**config.mk**
```make
export PLATFORM = ihp-sg13g2
export DESIGN_NAME = prog_loader
export DESIGN_NICKNAME = d
export VERILOG_FILES = /design/src/rtl/ldr_pkg.sv /design/src/rtl/instr_assembler.sv /design/src/rtl/prog_loader.sv
export SDC_FILE = /design/constraint.sdc
export NUM_CORES = 1
export LEC_CHECK = 0
export ABC_CLOCK_PERIOD_IN_PS = 1680
export BUFFER_PORTS_ARGS = -buffer_cell sg13g2_buf_2
export CORE_AREA = 22 22 137 140
export CTS_CLUSTER_SIZE = 4
export DETAILED_ROUTE_END_ITERATION = 10
export DIE_AREA = 0 0 159 162
export PLACE_DENSITY = 0.69
export SYNTH_ARGS = -nofsm -noshare
export SYNTH_HDL_FRONTEND = slang
export SYNTH_HIERARCHICAL = 1
export SYNTH_SLANG_ARGS = --single-unit
```
**constraint.sdc**
```tcl
create_clock -name clk -period 1.68 [get_ports clk]
set_input_delay 0.168 -clock clk [delete_from_list [all_inputs] [get_ports clk]]
set_output_delay 0.168 -clock clk [all_outputs]
set_load 0.005 [all_outputs]
```
**src/rtl/ldr_pkg.sv**
```systemverilog
// ldr_pkg: shared state encoding and widths for the program loader
package ldr_pkg;
    localparam int BYTE_W = 8;
    localparam int CNT_W  = 16;
    typedef enum logic [2:0] {IDLE, HDR, HI, LO, WR, RUN, DONE, ERR} state_e;
endpackage

```
**src/rtl/instr_assembler.sv**
```systemverilog
// instr_assembler: packs big-endian byte pairs into instruction words and tracks the write address
module instr_assembler
    import ldr_pkg::*;
#(
    parameter int ADDR_W  = 8,
    parameter int INSTR_W = 16
) (
    input  logic               clk,
    input  logic               reset,
    input  logic               clear,
    input  logic               cnt_load,
    input  logic               hi_load,
    input  logic               lo_load,
    input  logic               advance,
    input  logic [BYTE_W-1:0]  byte_in,
    output logic [INSTR_W-1:0] wdata,
    output logic [ADDR_W-1:0]  addr,
    output logic               last
);
    logic [INSTR_W-1:0] wdata_q, wdata_d;
    logic [ADDR_W-1:0]  addr_q, addr_d, last_q, last_d;
    always_comb begin
        wdata_d = clear ? '0 : hi_load ? {byte_in, wdata_q[BYTE_W-1:0]} :
                  lo_load ? {wdata_q[INSTR_W-1:BYTE_W], byte_in} : wdata_q;
        addr_d  = clear ? '0 : advance ? addr_q + ADDR_W'(1) : addr_q;
        last_d  = cnt_load ? ADDR_W'(byte_in - BYTE_W'(1)) : last_q;
    end
    always_ff @(posedge clk) begin
        if (reset) begin
            wdata_q <= '0;
            addr_q  <= '0;
            last_q  <= '0;
        end else begin
            wdata_q <= wdata_d;
            addr_q  <= addr_d;
            last_q  <= last_d;
        end
    end
    assign wdata = wdata_q;
    assign addr  = addr_q;
    assign last  = addr_q == last_q;
endmodule

```
**src/rtl/prog_loader.sv**
```systemverilog
// prog_loader: loads a byte stream into instruction memory, then runs the pipeline and records the outcome
module prog_loader
    import ldr_pkg::*;
#(
    parameter int ADDR_W      = 8,
    parameter int INSTR_W     = 16,
    parameter int TIMEOUT_CYC = 4096
) (
    input  logic               clk,
    input  logic               reset,
    input  logic               load_start,
    input  logic               byte_valid,
    input  logic [BYTE_W-1:0]  byte_data,
    output logic               byte_ready,
    output logic               imem_we,
    output logic [ADDR_W-1:0]  imem_addr,
    output logic [INSTR_W-1:0] imem_wdata,
    output logic               en,
    input  logic               finish,
    input  logic               out,
    output logic               result,
    output logic [CNT_W-1:0]   run_cycles,
    output logic               done,
    output logic               error
);
    state_e             state_q, state_d;
    logic               done_q, done_d, error_q, error_d, result_q, result_d;
    logic [CNT_W-1:0]   run_q, run_d;
    logic               clear, cnt_load, hi_load, lo_load, advance, last, xfer;
    instr_assembler #(.ADDR_W(ADDR_W), .INSTR_W(INSTR_W)) u_asm (
        .clk(clk), .reset(reset), .clear(clear), .cnt_load(cnt_load), .hi_load(hi_load),
        .lo_load(lo_load), .advance(advance), .byte_in(byte_data), .wdata(imem_wdata),
        .addr(imem_addr), .last(last)
    );
    always_comb begin
        state_d    = state_q;
        done_d     = done_q;
        error_d    = error_q;
        result_d   = result_q;
        run_d      = run_q;
        clear      = 1'b0;
        cnt_load   = 1'b0;
        hi_load    = 1'b0;
        lo_load    = 1'b0;
        advance    = 1'b0;
        byte_ready = state_q inside {HDR, HI, LO};
        xfer       = byte_valid && byte_ready;
        case (state_q)
            IDLE, DONE, ERR: if (load_start) begin
                state_d  = HDR;
                clear    = 1'b1;
                done_d   = 1'b0;
                error_d  = 1'b0;
                result_d = 1'b0;
                run_d    = '0;
            end
            HDR: if (xfer) begin
                cnt_load = 1'b1;
                state_d  = HI;
            end
            HI: if (xfer) begin
                hi_load = 1'b1;
                state_d = LO;
            end
            LO: if (xfer) begin
                lo_load = 1'b1;
                state_d = WR;
            end
            WR: begin
                advance = !last;
                state_d = last ? RUN : HI;
            end
            RUN: begin
                run_d = &run_q ? run_q : run_q + CNT_W'(1);
                if (finish) begin
                    result_d = out;
                    done_d   = 1'b1;
                    state_d  = DONE;
                end else if (run_q == CNT_W'(TIMEOUT_CYC - 1)) begin
                    error_d = 1'b1;
                    state_d = ERR;
                end
            end
        endcase
    end
    always_ff @(posedge clk) begin
        if (reset) begin
            state_q  <= IDLE;
            done_q   <= 1'b0;
            error_q  <= 1'b0;
            result_q <= 1'b0;
            run_q    <= '0;
        end else begin
            state_q  <= state_d;
            done_q   <= done_d;
            error_q  <= error_d;
            result_q <= result_d;
            run_q    <= run_d;
        end
    end
    assign imem_we    = state_q == WR;
    assign en         = state_q == RUN;
    assign result     = result_q;
    assign run_cycles = run_q;
    assign done       = done_q;
    assign error      = error_q;
endmodule

```
# Word-level counts from Yosys, hierarchy flattened

Index checks and enable logic that the tools add are counted.

Add/sub/neg operators: 3
Equal/unequal tests: 18
Muxes and demuxes: 28
Bitwise logic cells: 1
Reductions and logical operators: 13

Operators by type and width:

| kind                    | count |
|---|---|
| $mux W16                | 3 |
| $pmux W16 S2            | 1 |
| $mux W3                 | 7 |
| $pmux W3 S6             | 1 |
| $add A16 B1 Y16 const B | 1 |
| $eq A16 B12 Y1 const B  | 1 |
| $reduce_and A16 Y1      | 1 |
| $eq A3 B3 Y1 const B    | 4 |
| $mux W1                 | 12 |
| $ne A2 B2 Y1 const B    | 6 |
| $add A8 B1 Y8 const B   | 1 |
| $eq A8 B8 Y1            | 1 |
| $mux W8                 | 1 |
| $sub A8 B1 Y8 const B   | 1 |
| $eq A3 B2 Y1 const B    | 2 |
| $pmux W1 S2             | 3 |
| $reduce_and A3 Y1       | 2 |
| $reduce_and A5 Y1       | 1 |
| $ne A2 B1 Y1 const B    | 2 |
| $reduce_and A4 Y1       | 1 |
| $eq A3 B1 Y1 const B    | 1 |
| $logic_not A3 Y1        | 1 |
| $ne A3 B1 Y1 const B    | 1 |
| $reduce_bool A3 Y1      | 1 |
| 7 further kinds         | 7 |

Register bits after elaboration: 54
Input bits: 14
Output and inout port bits: 46
Logic and storage cells: 72

# Logic depth before layout (Yosys ltp)

Gate-level depths: netlist (run 1).

Word-level depth: 7
Depth in mapped cells: 8
Depth with buffers taken out: 7

# Modules after synthesis

The synthesis (run 1) kept the hierarchy.

Modules (own cells, without submodules):

| module          | instances | cells each | area each (µm²) | sequential area each (µm²) |
|---|---|---|---|---|
| instr_assembler | 1         | 169        | 2,855.9         | 1,567.6 |
| prog_loader     | 1         | 190        | 2,661.5         | 1,077.8 |

# Worst setup path before layout (run 1)

OpenSTA, ideal clock, no wires.

Path kind: register to register
From: register state_q[2]
To: register u_asm.addr_q[6], in the netlist u_asm/addr[6]
Library setup time: 0.126 ns
Data arrival time: 1.170 ns
Required time: 1.554 ns
Slack: 0.384 ns
Stages on the path, launching flop included: 9
Path buffers: 3
Clock period less this slack: 1.296 ns
Path through: dfrbpq_1 -> buf_4 -> buf_1 -> and2_1 -> nor2b_1 -> nand4_1 -> buf_2 -> or3_1 -> a21oi_1

Elaborated cells on any way between the ends: 8
Those cells by class: 3 x eq/ne; 2 x mux; 3 x reduce/logical

RTL lines:

| what                   | RTL line              | source |
|---|---|---|
| from (decl)            | prog_loader.sv:26     | `state_e state_q, state_d;` |
| from (signal assigned) | prog_loader.sv:94     | `state_q <= state_d;` |
| $eq A3 B3 Y1           | --                    |  |
| net imem_we            | prog_loader.sv:15     | `output logic imem_we,` |
| $mux W1                | prog_loader.sv:48     | `case (state_q)` |
| net advance            | prog_loader.sv:29     | `logic clear, cnt_load, hi_load, lo_load, advance, last, xfer;` |
| to (signal assigned)   | instr_assembler.sv:35 | `addr_q <= addr_d;` |
| to (decl)              | instr_assembler.sv:21 | `logic [ADDR_W-1:0] addr_q, addr_d, last_q, last_d;` |

The timed path passes the listed nets, and every way through them passes these cells.
A chain may end at the register's enable or synchronous reset.

# Final worst setup path (run 1)

From: register run_q[7], in the netlist run_cycles[7]
To: register run_q[5], in the netlist run_cycles[5]

Cells in the longest elaborated chain, start to end: 3

RTL lines:

| what                        | RTL line          | source |
|---|---|---|
| from (decl)                 | prog_loader.sv:28 | `logic [CNT_W-1:0] run_q, run_d;` |
| from (signal assigned)      | prog_loader.sv:98 | `run_q <= run_d;` |
| $reduce_and A16 Y1          | prog_loader.sv:74 | `run_d = &run_q ? run_q : run_q + CNT_W'(1);` |
| $ne A2 B2 Y1 (no line)      | --                |  |
| $reduce_and A3 Y1 (no line) | --                |  |

Every way passes these cells.

==> results of run 1 <==
==> worst paths after layout <==
check                    end  slack [ps]  cells past startpoint
max reg2reg    run_cycles[5]         240                      6
max            run_cycles[5]         240                      6
min          u_asm/last_q[0]          70                      2
min reg2reg            error         300                      2
==> final cells by class <==
class | instances | area [um^2] | share of cell area, %
tie | 54 | 392 | 5.95
sequential | 54 | 2650 | 40.2
clock buffer | 9 | 131 | 1.98
clock inverter | 2 | 10.9 | 0.165
inverter | 16 | 87.1 | 1.32
multi-input combinational | 267 | 2590 | 39.3
timing repair buffer | 86 | 733 | 11.1
==> worst max-delay path, stage by stage, from the launching register on <==
cell and delay, ps:
dfrbpq_1 250, and4_1 200, nand4_1 250, nor2_2 110
nand4_1 200, buf_1 190, a21oi_1 110
==> power breakdown <==
group	internal (mW)	switching (mW)	total, mW
sequential	1.82	0.0341	1.86
clock	0.201	0.284	0.486
combinational	0.188	0.271	0.459
total	2.21	0.590	2.80
==> cell families after synthesis <==
family / Yosys count
compound gates: 99
xor+xnor: 16
buf+inv: 36
flops: 54
mux: 4
other cells: 2
simple gates: 148
==> cell usage in the layout, fill, tap and decap left out, types with 5 or more instances in the layout <==
| cell type | netlist | final |
|---|---|---|
| nand2_1 | 39 | 39 |
| buf_1 | 13 | 26 |
| a21oi_1 | 58 | 58 |
| o21ai_1 | 25 | 25 |
| a21o_1 | 9 | 9 |
| nor3_1 | 16 | 16 |
| nand2b_1 | 14 | 14 |
| or3_1 | 5 | 5 |
| a22oi_1 | 6 | 6 |
| nor4_1 | 5 | 5 |
| nor2b_1 | 6 | 6 |
| buf_2 | 4 | 60 |
| nor2_1 | 25 | 25 |
| xnor2_1 | 13 | 13 |
| nand4_1 | 8 | 8 |
| nand3_1 | 11 | 11 |
| dfrbpq_1 | 54 | 54 |
| buf_4 | 2 | 9 |
| inv_1 | 16 | 18 |
| tiehi | 2 | 54 |
==> layer usage <==
| metal | vias up | share of wire, % | GRT usage, % |
|---|---|---|---|
| Metal2 | 1206 | 56 | 16.3 |
| Metal4 | 0 | 2.3 | 0 |
| Metal5 | - | 0 | 0 |
| Metal3 | 53 | 42 | 8.83 |
| Metal1 | 1485 | - | - |
==> registers in the layout, indices dropped and copies added (netlist names) <==
signal / count
done: 1
error: 1
result: 1
run_cycles: 16
state_q: 3
u_asm/addr: 8
u_asm/last_q: 8
u_asm/wdata: 16
==> metrics.txt, run 1 <==
Final Skew 5.45 ps; Pre-antenna DRT Iters 4; Post-Place Worst Slack 263 ps; max-slew violations 0; Num CTS Buffers 9; Root Buffer buf_4; clk sinks 54; Setup TNS 0 ps; critical path fanouts, max 8; number of DRC markers in iteration 0 139; # Taps 0; Final Setup Violations 0; gate count of the mapped netlist 359; final period utilization 85.8%; vias in the first global route 2803; max cap viols 0; initial core utilization 41.0%; Non-Filler Instances 488; fin area 6590 um^2; CP Class register to register; worst r2r src run_cycles[7]; post_cts resized 0; dpl cells 477; ANT cells 0; Worst Setup Start Kind register; DRC 0; WL/cell 22.6 um; register area share after synthesis 47.9%; Final min period 1440 ps; Die Y 162 um; Final Util 49.0%; routed vias/inst 5.62; share of cells above drive strength 1 15.2%; RSZ-0062 raised after global routing no; placed cell area 6440 um^2; Top Ports 60; most frequent cell after synthesis a21oi_1; CTS tree done; largest area contributor in the netlist dfrbpq_1; vias 2744; leak pwr 446 nW; Tot Pwr 2.80 mW; setup slack after layout 239 ps; H-Tree Depth 3; Mean Syn Cell Area 15.4 um^2; simple-gate share of the synthesized area 24.2%; mux share of post-synthesis cell area 1.32%; status finished, final reports clean; number of antenna violations at the first check in global routing 0; yosys synthesis warning count 4; wire length on Metal2 6210 um; Final Hold Violating Endpoints 0; worst hold path startpoint reset; max-fanout violation count 0; first-pass GRT wire length 17800 um; Setup crit start run_cycles[7]; WL Metal4 249 um; Longest Clk Path Bufs 2; largest net degree at the start of global routing 9; number of routed nets with antenna violations 0; main combinational cell family by area after synthesis simple AND/OR/NAND/NOR gates; NumNets Final 502; Detailed Place HPWL 8800 um; xor and xnor fraction of the mapped netlist area 4.21%; Worst Setup End Kind register; Peak VDD IR 4.01 mV; Worst slew margin 85.3%; Synth top area share 47.9%; arrival time worst endpoint 1550 ps; DIE AREA 25800 um^2; DIE WIDTH 159 um; Setup Buffers After CTS 0; clock-pin transition on the worst setup and hold timing paths 50 ps; Site Rows 31; routed wl Metal3 4590 um; Port Buffer Count 59; WL final 11000 um; fmax 694 MHz; Clock Latency Late Sink 240 ps; Compound-Gate Fraction of Synth Area 17.2%; synth-to-layout area growth 19.4%; total grt overflow 0; Synth Cell Area 5520 um^2; measured slew at the worst slew-check pin 368 ps; fillcell total 833; Commonest cells post-synth 58 x a21oi_1, 54 x dfrbpq_1, 39 x nand2_1; Yosys reg bits 54; GP Congestion 0.548; top_reg_cell synth dfrbpq_1; Overall Global Routing Usage 6.03%; Cell Pwr Density 425 nW/um^2; Worst EP required 1790 ps; HP Class input pin to register; top cells by area in the synthesized netlist dfrbpq_1 48%, a21oi_1 9.5%, nand2_1 5.1%; hold slack 69.1 ps; post-cts hold buffer count 0; count of cell types in the netlist 34; Core Region 13400 um^2
No activity file was read; power rests on OpenSTA's default activity.
==> run 2, diff against run 1 <==
--- a/config.mk
+++ b/config.mk
@@ -7,11 +7,11 @@
 export LEC_CHECK = 0
 export ABC_CLOCK_PERIOD_IN_PS = 1680
 export BUFFER_PORTS_ARGS = -buffer_cell sg13g2_buf_2
-export CORE_AREA = 22 22 137 140
+export CORE_AREA = 22 22 107 173
 export CTS_CLUSTER_SIZE = 4
 export DETAILED_ROUTE_END_ITERATION = 10
-export DIE_AREA = 0 0 159 162
-export PLACE_DENSITY = 0.69
+export DIE_AREA = 0 0 129 195
+export PLACE_DENSITY = 0.71
 export SYNTH_ARGS = -nofsm -noshare
 export SYNTH_HDL_FRONTEND = slang
 export SYNTH_HIERARCHICAL = 1
==> run 2 against run 1 <==
Net effect: sequential power about the same; register-to-register slack better by 40 ps; via count up 4.8%; critical path depth increased by 1.
==> metrics.txt, run 2 (same netlist as run 1, synthesis figures left out) <==
CP Class register to register; Register Area 2650 um^2; worst r2r src state_q[1]; DIE WIDTH 129 um; most frequent cells in the layout 59 x buf_2, 58 x a21oi_1, 54 x dfrbpq_1, 54 x tiehi, 39 x nand2_1; worst hold path startpoint reset; H-Tree Depth 3; post-cts hold buffer count 0; Detailed Place HPWL 9500 um; number of cells on the worst reg-to-reg path 7; Worst Hold Endpoint u_asm/last_q[1]; CP cell instances buf_1, and3_1, a21oi_2, inv_1, or2_1, buf_1, a21oi_1; Final Setup Violations 0; DRC 0; FF-to-FF setup slack 280 ps; commonest non-fill, non-tap cell in the layout buf_2; clock-pin transition on the worst setup and hold timing paths 30 ps; status finished, final reports clean; setup slack after layout 276 ps; WHS Path Cells 2; initial core utilization 44.3%; Final Hold Violating Endpoints 0; HP Class input pin to register; Core Region 12500 um^2; measured slew at the worst slew-check pin 441 ps; leak pwr 382 nW; final period utilization 83.5%; vias in the first global route 2711; GP Congestion 0.510; CP top delay family buffers and inverters; Overall Global Routing Usage 6.57%; max-fanout violation count 0; Bufs and invs on worst path 3; Final Util 54.1%; Pre-antenna DRT Iters 4; total grt overflow 0; DIE AREA 25200 um^2; Final Skew 4.38 ps; Port Buffer Count 59; RR Endpoint u_asm/wdata[14]; Worst Setup Start Kind register; fin area 6730 um^2; Worst slew margin 82.4%; Critical Path Most Common Cell buf_1; Non-Filler Instances 494; ANT cells 0; WL final 11800 um; Num CTS Buffers 9; Clock Latency Late Sink 180 ps; # Taps 0; fillcell total 732; Post-Place Worst Slack 297 ps; Worst EP required 1720 ps; Worst Setup End Kind register; Setup TNS 0 ps; arrival time worst endpoint 1450 ps; WL/cell 24.0 um; dpl cells 483; post_cts resized 0; Final min period 1400 ps; Setup Buffers After CTS 0; RSZ-0062 raised after global routing no; number of antenna violations at the first check in global routing 0; number of DRC markers in iteration 0 208; Root Buffer buf_8; routed vias/inst 5.82; placed cell area 6510 um^2; critical path fanouts, max 8; max cap viols 0; vias 2875; Die Y 195 um; CP max-delay cell or2_1; CTS tree done; largest net degree at the start of global routing 9; Top Ports 60; first-pass GRT wire length 18300 um; Cell Pwr Density 454 nW/um^2; area of the multi-input gates 2590 um^2; Longest Clk Path Bufs 2; fmax 712 MHz; Peak VDD IR 3.55 mV; NumNets Final 508; Site Rows 39; Worst path max stage delay 230 ps; synth-to-layout area growth 22.0%; number of routed nets with antenna violations 0; max-slew violations 0; share of cells above drive strength 1 15.2%; clk sinks 54
## run 2: worst reg2reg max path, stage by stage (launching register included)
cell and delay (ps):
dfrbpq_1 180, buf_1 140, and3_1 120, a21oi_2 160, inv_1 140, or2_1 230, buf_1 190, a21oi_1 110
## run 2: worst max-delay path by stage
stage                    start         endpoint  slack (ps)  cells after the start
finish              state_q[1]  u_asm/wdata[14]         280                      7
CTS                 state_q[2]  u_asm/last_q[7]         270                      7
detailed placement  state_q[1]  u_asm/wdata[14]         300                      7
floorplan           state_q[2]    u_asm/addr[6]         380                      8
global placement    state_q[1]       state_q[0]         310                      6
global route        state_q[0]  u_asm/last_q[7]         120                      7
## run 2: through the flow
stage / hold slack [ps] / power, mW
2_1_floorplan: 221 / 2.22
3_3_place_gp: 282 / 2.35
3_5_place_dp: 289 / 2.36
4_1_cts: 172 / 3.08
5_1_grt: 169 / 3.18
6_report: 181 / 3.05
## run 2: layout make-up
type | instances | share of cell area [%]
tie | 54 | 5.82
sequential | 54 | 39.3
multi-input combinational | 267 | 38.4
timing repair buffer | 92 | 11.9
clock buffer | 9 | 3.15
inverter | 16 | 1.29
clock inverter | 2 | 0.162
## run 2: metal layers
metal | global-route usage [%] | part of all wire, % | wire length (um)
Metal5 | 0 | 0 | 0
Metal4 | 0.218 | 4.4 | 526
Metal3 | 8.30 | 37 | 4430
Metal2 | 18.9 | 58 | 6890
## run 2: where the power goes
group	total, mW	switching, mW	internal [mW]
clock	0.708	0.309	0.398
combinational	0.488	0.285	0.202
sequential	1.86	0.0273	1.83
total	3.05	0.622	2.43
==> run 3, diff against run 2 <==
--- a/config.mk
+++ b/config.mk
@@ -5,13 +5,13 @@
 export SDC_FILE = /design/constraint.sdc
 export NUM_CORES = 1
 export LEC_CHECK = 0
-export ABC_CLOCK_PERIOD_IN_PS = 1680
+export ABC_CLOCK_PERIOD_IN_PS = 1200
 export BUFFER_PORTS_ARGS = -buffer_cell sg13g2_buf_2
 export CORE_AREA = 22 22 107 173
 export CTS_CLUSTER_SIZE = 4
 export DETAILED_ROUTE_END_ITERATION = 10
 export DIE_AREA = 0 0 129 195
-export PLACE_DENSITY = 0.71
+export PLACE_DENSITY = 0.74
 export SYNTH_ARGS = -nofsm -noshare
 export SYNTH_HDL_FRONTEND = slang
 export SYNTH_HIERARCHICAL = 1
==> constraint.sdc (replaced) <==
create_clock -name clk -period 1.2 [get_ports clk]
set_input_delay 0.12 -clock clk [delete_from_list [all_inputs] [get_ports clk]]
set_output_delay 0.12 -clock clk [all_outputs]
set_load 0.005 [all_outputs]
==> run 3 against run 2 <==
Net effect: cell area is 9.7% higher; worst hold slack worse by 49 ps; clock-buffer cell count unchanged; fmax grew 19%; critical path type unchanged; non-clock buffer count grew 58; sequential share of layout area down 3.3 points; first-iteration DRC count increased by 12%; largest power group unchanged; sequential power rose by 40%; via count grew 10%.
==> metrics.txt, run 3 (same netlist as run 1, synthesis figures left out) <==
status finished, final reports clean; ANT cells 0; DRC 0; RR Endpoint run_cycles[8]; Net Sw Power 0.927 mW; CP Class register to register; Core Region 12500 um^2; Detailed Place HPWL 10600 um; Non-Filler Instances 552; Metal2 usage 21.3%; Post-Place Worst Slack -63.3 ps; Net Sw Frac 20.9%; max cap viols 0; dpl cells 523; H-Tree Depth 3; fillcell total 690; measured slew at the worst slew-check pin 294 ps; WL final 13500 um; HP Class input pin to register; Critical Path Most Common Cell a21oi_1; synth-to-layout area growth 33.8%; fin area 7380 um^2; vias in the first global route 2936; Final Util 59.3%; WL/cell 24.4 um; Setup crit start run_cycles[10]; Critical Path End run_cycles[8]; critical path fanouts, max 3; CP cell instances and4_1, nand4_1, buf_2, nor4_2, a21oi_1, a21oi_1; DIE AREA 25200 um^2; fmax 846 MHz; RSZ-0062 raised after global routing yes; Final Skew 2.78 ps; Worst slew margin 88.3%; Cell Pwr Density 601 nW/um^2; Num CTS Buffers 9; max-slew violations 0; FF-to-FF setup slack 20 ps; Pre-antenna DRT Iters 4; placed cell area 6860 um^2; clk sinks 54; Worst Setup End Kind register; clock-pin transition on the worst setup and hold timing paths 30 ps; internal power 3.51 mW; Final min period 1180 ps; Final Hold Violating Endpoints 0; GP Congestion 0.528; Worst Setup Start Kind register; arrival time worst endpoint 1230 ps; Top Ports 60; routed vias/inst 5.73; commonest non-fill, non-tap cell in the layout buf_2; total grt overflow 0; max-fanout violation count 0; Longest Clk Path Bufs 2; Site Rows 39; Final Setup Violations 0; setup slack after layout 18.6 ps; number of antenna violations at the first check in global routing 0; number of DRC markers in iteration 0 233; Worst path max stage delay 200 ps; Peak VDD IR 5.21 mV; final period utilization 98.5%; Die Y 195 um; most used routing layer Metal2; Clock Latency Late Sink 180 ps; initial core utilization 44.3%; Overall Global Routing Usage 7.22%; Comb pwr share 19.0%; post-cts hold buffer count 0; share of cells above drive strength 1 21.6%; clock power share 22.2%; CP max-delay cell nand4_1; worst r2r src run_cycles[10]; leak pwr 350 nW; Metal4 usage in global routing 0.364%; Port Buffer Count 59; Worst EP required 1250 ps; vias 3164; most frequent cells in the layout 70 x buf_2, 69 x buf_1, 56 x a21oi_1; CTS tree done; number of cells on the worst reg-to-reg path 6; NumNets Final 566; DIE WIDTH 129 um; number of routed nets with antenna violations 0; sequential share of power 58.8%; first-pass GRT wire length 20000 um; Metal3 GRT Util 8.56%; # Taps 0; Root Buffer buf_8; largest net degree at the start of global routing 9
## run 3: cell count changes in the layout (fill, tap and decap cells not counted), sizes merged
cell  change
buf      +58
## run 3: per-layer routing
metal	up-vias	wire length, um
Metal1	1624	-
Metal5	-	0
Metal4	0	1080
Metal2	1392	7740
Metal3	148	4630
## run 3: cell type report
cell class	count	area [um^2]	area share, %
Multi-Input combinational cell	267	2690	36.4
Sequential cell	54	2660	36.0
Timing Repair Buffer	150	1330	18.0
Tie cell	54	392	5.31
Clock buffer	9	212	2.87
Inverter	16	88.9	1.20
Clock inverter	2	10.9	0.147
## run 3: power groups by stage
stage | combinational, mW | sequential, mW | clock [mW]
floorplan | 0.493 | 2.62 | 0
global placement | 0.749 | 2.63 | 0
detailed placement | 0.763 | 2.63 | 0
CTS | 0.779 | 2.61 | 1.01
global route | 0.924 | 2.61 | 1.07
finish | 0.843 | 2.61 | 0.984
## run 3: through the flow
step                      hold WS, ps  TNS [ps]  total power [mW]
after global placement            285     -27.7              3.38
after detailed placement          285      -241              3.39
after global routing              122      -546              4.61
final                             132         0              4.44
after CTS                         122         0              4.39
after floorplan                   173         0              3.11
## run 3: how the worst min path moves through the flow
stage / start / endpoint / slack, ps / depth (start not counted)
floorplan: reset / u_asm/last_q[0] / 170 / 1
global placement: u_asm/wdata[7] / u_asm/wdata[7] / 290 / 2
detailed placement: error / error / 280 / 2
CTS: out / result / 120 / 3
global route: out / result / 120 / 3
finish: out / result / 130 / 3
## run 3: worst max-delay path, delay by kind of cell, from the launching register on
family,cells,cell delay [ps]
compound gates,2,180
buf+inv,1,130
flops,1,180
simple gates,3,560
## run 3: what timing repair did
action,in CTS,in global routing
gates resized for setup,5,27
pin swaps,1,17
setup buffers,2,18
setup endpoints to repair,10,48
